[config.mk]
export PLATFORM = ihp-sg13g2
export DESIGN_NAME = mux_arb
export DESIGN_NICKNAME = d
export VERILOG_FILES = /design/src/rtl/mux_arb_pkg.sv /design/src/rtl/mux_arb_skid.sv /design/src/rtl/mux_arb.sv
export SDC_FILE = /design/constraint.sdc
export NUM_CORES = 1
export LEC_CHECK = 0
export BUFFER_PORTS_ARGS = -buffer_cell sg13g2_buf_2
export CAP_MARGIN = 20
export CORE_AREA = 25 25 88 91
export DETAILED_ROUTE_END_ITERATION = 12
export DIE_AREA = 0 0 113 116
export PLACE_DENSITY = 0.45
export SYNTH_ARGS = -nofsm -noshare
export SYNTH_HDL_FRONTEND = slang
export SYNTH_SLANG_ARGS = --single-unit
[constraint.sdc]
create_clock -name clk -period 1.3 [get_ports clk]
set_input_delay 0.26 -clock clk [delete_from_list [all_inputs] [get_ports clk]]
set_output_delay 0.26 -clock clk [all_outputs]
set_load 0.1 [all_outputs]
[src/rtl/mux_arb_pkg.sv]
// rtl/mux_arb_pkg.sv - shared types and select constants for the packet-aware mux arbiter
// Contents:
//   arb_state_t  arbiter FSM state (IDLE, LOCK_A, LOCK_B)
//   SEL_A/SEL_B  mux select encodings (1 passes stream a, 0 passes stream b)
package mux_arb_pkg;

    typedef enum logic [1:0] {
        IDLE   = 2'd0,
        LOCK_A = 2'd1,
        LOCK_B = 2'd2
    } arb_state_t;

    localparam logic SEL_A = 1'b1;
    localparam logic SEL_B = 1'b0;

endpackage

[src/rtl/mux_arb_skid.sv]
// rtl/mux_arb_skid.sv - 2-entry skid buffer registering the arbiter output stream
// Ports:
//   clk, rst_n                          clock, asynchronous active-low reset
//   in_valid, in_data, in_last, in_ready    upstream beat interface
//   out_valid, out_data, out_last, out_ready downstream beat interface
// in_ready depends only on the occupancy register, so there is no combinational
// path from out_ready back to the upstream ready.
module mux_arb_skid #(
    parameter int W = 8
) (
    input  logic         clk,
    input  logic         rst_n,
    input  logic         in_valid,
    input  logic [W-1:0] in_data,
    input  logic         in_last,
    output logic         in_ready,
    output logic         out_valid,
    output logic [W-1:0] out_data,
    output logic         out_last,
    input  logic         out_ready
);

    logic [W:0] mem [2];
    logic       wr_ptr;
    logic       rd_ptr;
    logic [1:0] count;
    logic       push;
    logic       pop;

    assign in_ready  = (count != 2'd2);
    assign out_valid = (count != 2'd0);
    assign {out_last, out_data} = mem[rd_ptr];

    assign push = in_valid & in_ready;
    assign pop  = out_valid & out_ready;

    // Storage carries no reset; occupancy alone decides what is valid.
    always_ff @(posedge clk) begin
        if (push) begin
            mem[wr_ptr] <= {in_last, in_data};
        end
    end

    always_ff @(posedge clk or negedge rst_n) begin
        if (!rst_n) begin
            wr_ptr <= 1'b0;
            rd_ptr <= 1'b0;
            count  <= 2'd0;
        end else begin
            if (push) begin
                wr_ptr <= ~wr_ptr;
            end
            if (pop) begin
                rd_ptr <= ~rd_ptr;
            end
            count <= count + {1'b0, push} - {1'b0, pop};
        end
    end

endmodule

[src/rtl/mux_arb.sv]
// rtl/mux_arb.sv - packet-aware two-stream arbiter driving the 2:1 mux select
// Ports:
//   clk, rst_n                        clock, asynchronous active-low reset
//   a_valid, a_data, a_last, a_ready  stream a
//   b_valid, b_data, b_last, b_ready  stream b
//   o_valid, o_data, o_last, o_ready  muxed output stream
//   s                                 registered mux select, 1 = a, 0 = b
// Build option MUX_ARB_SKID_EN: registers the output through mux_arb_skid;
// otherwise the output path is combinational from the granted stream.
module mux_arb
    import mux_arb_pkg::*;
#(
    parameter int W = 8
) (
    input  logic         clk,
    input  logic         rst_n,
    input  logic         a_valid,
    input  logic [W-1:0] a_data,
    input  logic         a_last,
    output logic         a_ready,
    input  logic         b_valid,
    input  logic [W-1:0] b_data,
    input  logic         b_last,
    output logic         b_ready,
    output logic         o_valid,
    output logic [W-1:0] o_data,
    output logic         o_last,
    input  logic         o_ready,
    output logic         s
);

    arb_state_t   state;
    logic         prio;
    logic         sel_q;

    logic         up_valid;
    logic [W-1:0] up_data;
    logic         up_last;
    logic         up_ready;
    logic         pkt_end;

    assign s = sel_q;

    // In a LOCK state sel_q already points at the granted stream, so the data
    // mux can key off it directly; in IDLE it simply follows the held select.
    assign up_data = (sel_q == SEL_A) ? a_data : b_data;
    assign up_last = (sel_q == SEL_A) ? a_last : b_last;

    always_comb begin
        up_valid = 1'b0;
        case (state)
            LOCK_A:  up_valid = a_valid;
            LOCK_B:  up_valid = b_valid;
            default: up_valid = 1'b0;
        endcase
    end

    assign a_ready = (state == LOCK_A) & up_ready;
    assign b_ready = (state == LOCK_B) & up_ready;

    // Packet end is the handshake of the last beat on the arbiter side.
    assign pkt_end = up_valid & up_ready & up_last;

`ifdef MUX_ARB_SKID_EN
    mux_arb_skid #(
        .W(W)
    ) u_skid (
        .clk      (clk),
        .rst_n    (rst_n),
        .in_valid (up_valid),
        .in_data  (up_data),
        .in_last  (up_last),
        .in_ready (up_ready),
        .out_valid(o_valid),
        .out_data (o_data),
        .out_last (o_last),
        .out_ready(o_ready)
    );
`else
    assign up_ready = o_ready;
    assign o_valid  = up_valid;
    assign o_data   = up_data;
    assign o_last   = up_last;
`endif

    always_ff @(posedge clk or negedge rst_n) begin
        if (!rst_n) begin
            state <= IDLE;
            sel_q <= SEL_B;
            prio  <= 1'b1;
        end else begin
            case (state)
                IDLE: begin
                    if (a_valid && (!b_valid || prio)) begin
                        state <= LOCK_A;
                        sel_q <= SEL_A;
                    end else if (b_valid) begin
                        state <= LOCK_B;
                        sel_q <= SEL_B;
                    end
                end
                LOCK_A: begin
                    if (pkt_end) begin
                        state <= IDLE;
                        prio  <= 1'b0;
                    end
                end
                LOCK_B: begin
                    if (pkt_end) begin
                        state <= IDLE;
                        prio  <= 1'b1;
                    end
                end
                default: begin
                    state <= IDLE;
                end
            endcase
        end
    end

endmodule

==> results.txt, run 1 <==
----------------------------------------------------
[Placed design]
  Number of placed instances, taps included ... 76
  DP Wirelength ... 2.06 mm
  Post-place instance area ... 947 sq um
  Input/output buffers ... 35
  Pre-CTS worst setup slack ... 279 ps
  Routability cong. ... 0.594

[Timing]
  Achievable Freq ... 849 MHz
  Number of max-slew violations in the final report ... 0
  Final worst-path setup slack ... 122 ps
  Worst clock skew ... 3.62 ps
  Final setup violation count ... 0
  Crit share post-route ... 90.6%
  Final min period ... 1180 ps
  Unrepaired setup endpoints after global routing ... no
  Actual slew at the worst max-slew pin ... 224 ps
  Number of max-fanout violations in the final report ... 0
  Fin. Hold Viols ... 0
  Setup Total Neg Slack ... 0 ps
  Slew Limit Headroom ... 91.1%

[Detailed routing]
  Pre-antenna DRT Iters ... 4
  Antenna-violating nets left ... 0
  Routed WL ... 2.29 mm
  DR iter-0 viols ... 52
  Detail-routed via count per cell ... 5.23
  Overall via count from detail_route ... 418
  Total DRC errors in the routed layout ... 0
  Routed length per placed instance ... 28.6 um

[Job]
  Max-cap viol count ... 0

[GRT]
  Vias in the first global route ... 507
  Aggregate global routing overflow ... 0
  Pin count of the biggest net entering global routing ... 9
  Tot GR Track Use ... 2.47%
  Wire length of the first global-routing pass ... 3.36 mm
  Antenna violations before repair ... 0

[Floorplanning]
  Num ports ... 36
  Core box area ... 4010 sq um
  Tap cell count ... 0
  Width of the die ... 113 um
  Die area ... 13100 sq um
  Height of the chip ... 116 um
  Standard-cell row count ... 17
  Effective utilization at floorplan ... 15.8%

[Final layout]
  Summed area of non-filler cells in the final layout ... 982 sq um
  Leading cell types in the layout, fill and taps excluded ... 39 x sg13g2_buf_2, 9 x sg13g2_mux2_1, 5 x sg13g2_inv_1, 4 x sg13g2_nand2_1, 4 x sg13g2_nand2b_1
  Most frequent standard cell in the layout excluding fill and tap cells ... sg13g2_buf_2
  Post-layout net count ... 104
  Final antenna diode count ... 0
  Final non-filler cell total ... 80
  Area added between synthesis and finish ... 55.0%
  Fraction of layout instances using a drive strength above 1 ... 52.5%

[Critical path]
  Worst setup path class ... reg2out
  Peak fanout along the critical path ... 8
  Type of origin of the critical path ... flop
  Required time of the critical path ... 1040 ps
  Arrival time of data at the critical path endpoint ... 920 ps
  Element type at the critical path end ... primary output

[Clock network]
  Clock network latency to the later pin of the worst-skew pair ... 140 ps
  Number of instances resized during post-cts repair ... 0
  Number of hold buffers added after CTS ... 0
  Total clock sinks ... 4
  Buffer depth of the longest clock path ... 2
  Clock-pin slew on the worst setup and hold paths ... 30 ps
  CTS buffer count ... 3
  CTS root buffer ... sg13g2_buf_2
  TritonCTS clock tree ... done
  Htree depth ... 1
  Post-CTS setup buffer count ... 0

[Synthesis]
  Fraction of the yosys area taken by sequential cells ... 30.9%
  Number of distinct library cells after synthesis ... 14
  Total nets after synthesis ... 64
  Post-synthesis register bit count ... 4
  Cell area after technology mapping ... 633 sq um
  Gate Count Post-Synth ... 41
  Syn Area/Cell ... 15.4 sq um
  Synth warnings ... 1

[Pwr]
  Power per unit of standard cell area ... 1220 nW/um^2
  Static Leak ... 0.194 uW
  Max IR drop VDD ... 0.00177 V

[Hold path]
  Kind of path behind the tightest hold check ... in2async

[Status]
  Outcome ... finished, final reports clean

----------------------------------------------------
==> registers in the layout, summed over array words and instances, names as in the netlist <==
| name | flops |
|---|---|
| prio | 1 |
| s | 1 |
| state | 2 |
==> power by group <==
| group | internal [uW] | total [uW] | switching (uW) |
|---|---|---|---|
| Combinational | 236 | 809 | 574 |
| Sequential | 249 | 300 | 51.5 |
| Clock | 53.7 | 89.6 | 35.7 |
| Total | 538 | 1200 | 661 |
==> layout make-up <==
class,count,area [sq um]
clock buffer,4,34.5
multi-input combinational,31,396
inverter,5,27.2
timing repair buffer,36,327
sequential,4,198
fill,289,3030
==> synth_stat cells <==
| library cell | instances | area (sq um) |
|---|---|---|
| sg13g2_a21oi_1 | 2 | 18.1 |
| sg13g2_a221oi_1 | 3 | 43.5 |
| sg13g2_and2_1 | 1 | 9.07 |
| sg13g2_buf_8 | 1 | 23.6 |
| sg13g2_dfrbpq_1 | 4 | 196 |
| sg13g2_inv_1 | 5 | 27.2 |
| sg13g2_mux2_1 | 10 | 181 |
| sg13g2_nand2_1 | 4 | 29.0 |
| sg13g2_nand2b_1 | 4 | 36.3 |
| sg13g2_nand3_1 | 1 | 9.07 |
| sg13g2_nand3b_1 | 2 | 25.4 |
| sg13g2_nor2_1 | 1 | 7.26 |
| sg13g2_nor3_1 | 1 | 9.07 |
| sg13g2_o21ai_1 | 2 | 18.1 |
==> metrics by stage <==
| step | total power (uW) | hold slack (ps) | utilization, % |
|---|---|---|---|
| after CTS | 1210 | 311 | 24.5 |
| final | 1200 | 313 | 24.5 |
| after global routing | 1260 | 303 | 24.5 |
| after global placement | 1120 | 320 | 23.6 |
| after detailed placement | 1120 | 314 | 23.6 |
| after floorplan | 974 | 270 | - |
==> layer usage <==
metal	wire length (um)	global-route usage (%)	up-vias
Metal1	-	-	225
Metal2	929	5.03	191
Metal3	1350	4.84	2
Metal4	8	0	0
Metal5	0	0	-
==> final timing paths <==
kind | startpoint | slack [ps] | end | depth (start not counted)
worst max register to register | s$_DFFE_PN0P_ | 360 | state[0]$_DFFE_PN0P_ | 4
worst min register to register | state[0]$_DFFE_PN0P_ | 310 | state[1]$_DFFE_PN0P_ | 1
worst min-delay path | rst_n | 310 | state[0]$_DFFE_PN0P_ | 1
min in group clk | state[0]$_DFFE_PN0P_ | 310 | state[1]$_DFFE_PN0P_ | 1
max in group asynchronous | rst_n | 960 | prio$_DFFE_PN1P_ | 1
worst max-delay path | s$_DFFE_PN0P_ | 120 | o_last | 3
==> cells by family after synthesis <==
family          synth area share (%)
compound gates                  12.6
buf+inv                         8.02
flops                           30.9
mux                             28.7
simple gates                    19.8
==> critical path, stage by stage, from the launching register on <==
cell and delay (ps):
sg13g2_dfrbpq_2 220, sg13g2_buf_2 150, sg13g2_mux2_2 210, sg13g2_buf_2 200
Note: power is estimated with default switching activity, not from simulation.
==> run 2, diff against run 1 <==
--- a/config.mk
+++ b/config.mk
@@ -7,9 +7,9 @@
 export LEC_CHECK = 0
 export BUFFER_PORTS_ARGS = -buffer_cell sg13g2_buf_2
 export CAP_MARGIN = 20
-export CORE_AREA = 25 25 88 91
+export CORE_AREA = 18 18 81 84
 export DETAILED_ROUTE_END_ITERATION = 12
-export DIE_AREA = 0 0 113 116
+export DIE_AREA = 0 0 99 102
 export PLACE_DENSITY = 0.45
 export SYNTH_ARGS = -nofsm -noshare
 export SYNTH_HDL_FRONTEND = slang
==> results.txt, run 2 (synthesis gave the netlist of run 1 again) <==
----------------------------------------------------
[Status]
  Outcome ... finished, final reports clean

[Critical path]
  Arrival time of data at the critical path endpoint ... 880 ps
  Worst setup path class ... reg2out
  Element type at the critical path end ... primary output
  Type of origin of the critical path ... flop
  Required time of the critical path ... 1040 ps
  Peak fanout along the critical path ... 7

[GRT]
  Global-route track usage on Metal2 ... 6.06%
  Vias in the first global route ... 411
  Pin count of the biggest net entering global routing ... 9
  Tot GR Track Use ... 2.72%
  Most used routing layer in global routing ... Metal2
  Metal4 global-route usage ... 0%
  Aggregate global routing overflow ... 0
  Metal3 track demand over resource ... 4.91%
  Wire length of the first global-routing pass ... 2.89 mm
  Antenna violations before repair ... 0

[Floorplanning]
  Die area ... 10100 sq um
  Width of the die ... 99 um
  Standard-cell row count ... 17
  Height of the chip ... 102 um
  Tap cell count ... 0
  Core box area ... 4010 sq um
  Num ports ... 36
  Effective utilization at floorplan ... 15.8%

[Clock network]
  CTS buffer count ... 3
  Post-CTS setup buffer count ... 0
  Total clock sinks ... 4
  Number of hold buffers added after CTS ... 0
  Clock network latency to the later pin of the worst-skew pair ... 140 ps
  Buffer depth of the longest clock path ... 2
  Clock-pin slew on the worst setup and hold paths ... 30 ps
  Number of instances resized during post-cts repair ... 0
  TritonCTS clock tree ... done
  Htree depth ... 1
  CTS root buffer ... sg13g2_buf_2

[Final layout]
  Flip-flop count of the largest register after layout ... 2
  Post-layout net count ... 104
  Area added between synthesis and finish ... 55.0%
  Register with the most flip-flops ... state
  Final antenna diode count ... 0
  Fraction of layout instances using a drive strength above 1 ... 52.5%
  Fill cell total of the finished layout ... 292
  Summed area of non-filler cells in the final layout ... 982 sq um
  Leading cell types in the layout, fill and taps excluded ... 39 x sg13g2_buf_2, 9 x sg13g2_mux2_1, 5 x sg13g2_inv_1, 4 x sg13g2_nand2_1, 4 x sg13g2_nand2b_1
  Most frequent standard cell in the layout excluding fill and tap cells ... sg13g2_buf_2

[Timing]
  Fin. Hold Viols ... 0
  Final setup violation count ... 0
  Crit share post-route ... 87.6%
  Number of max-fanout violations in the final report ... 0
  Setup Total Neg Slack ... 0 ps
  Final min period ... 1140 ps
  Slew Limit Headroom ... 91.3%
  Achievable Freq ... 878 MHz
  Number of max-slew violations in the final report ... 0
  Actual slew at the worst max-slew pin ... 217 ps
  Unrepaired setup endpoints after global routing ... no
  Worst clock skew ... 2.69 ps

[Detailed routing]
  DR iter-0 viols ... 29
  Antenna-violating nets left ... 0
  Total DRC errors in the routed layout ... 0
  Overall via count from detail_route ... 407
  Routed length per placed instance ... 25.4 um
  Pre-antenna DRT Iters ... 4
  Routed WL ... 2.04 mm
  Detail-routed via count per cell ... 5.09

[Hold path]
  Kind of path behind the tightest hold check ... reg2reg

[Placed design]
  DP Wirelength ... 1.85 mm
  Post-place instance area ... 947 sq um
  Input/output buffers ... 35
  Routability cong. ... 0.440

[Job]
  Max-cap viol count ... 0

[Pwr]
  Power per unit of standard cell area ... 1210 nW/um^2
  Static Leak ... 0.194 uW
  Max IR drop VDD ... 0.00737 V

----------------------------------------------------
[run 2: cell type report]
type	instances	area, sq um	share of cell area, %
Sequential cell	4	198	20.1
Inverter	5	27.2	2.77
Timing Repair Buffer	36	327	33.3
Multi-Input combinational cell	31	396	40.3
Clock buffer	4	34.5	3.51
[run 2: worst paths after layout]
path / start / end / slack (ps) / cells after the start
worst min-delay path: state[0]$_DFFE_PN0P_ / state[1]$_DFFE_PN0P_ / 310 / 1
max in group asynchronous: rst_n / prio$_DFFE_PN1P_ / 960 / 1
worst max register to register: state[1]$_DFFE_PN0P_ / prio$_DFFE_PN1P_ / 410 / 3
worst min register to register: state[0]$_DFFE_PN0P_ / state[1]$_DFFE_PN0P_ / 310 / 1
worst max-delay path: s$_DFFE_PN0P_ / o_data[1] / 160 / 3
min in group asynchronous: rst_n / state[0]$_DFFE_PN0P_ / 320 / 1
[run 2: per-layer routing]
| layer | part of all wire (%) | up-vias | wire, um |
|---|---|---|---|
| Metal1 | - | 225 | - |
| Metal3 | 56 | 2 | 1140 |
| Metal4 | 0.34 | 0 | 7 |
| Metal5 | 0 | - | 0 |
| Metal2 | 44 | 180 | 891 |
[run 2: power by group]
group	internal [uW]	switching, uW	total, uW
sequential	249	53.5	302
combinational	235	566	802
clock	53.6	32.9	86.8
total	538	653	1190
[run 2: critical path, cell delays in order (launching register included)]
cell	delay (ps)
sg13g2_dfrbpq_2	220
sg13g2_buf_2	140
sg13g2_mux2_1	180
sg13g2_buf_2	190
[run 2: stage by stage]
stage          hold WS (ps)  power [uW]  utilization (%)  instances  setup WS (ps)
6_report                309        1190             24.5         80            162
5_1_grt                 308        1250             24.5         80           93.1
4_1_cts                 314        1210             24.5         80            143
3_5_place_dp            307        1110             23.6         76            304
3_3_place_gp            316        1110             23.6         76            313
2_1_floorplan           270         974                -         41           81.7
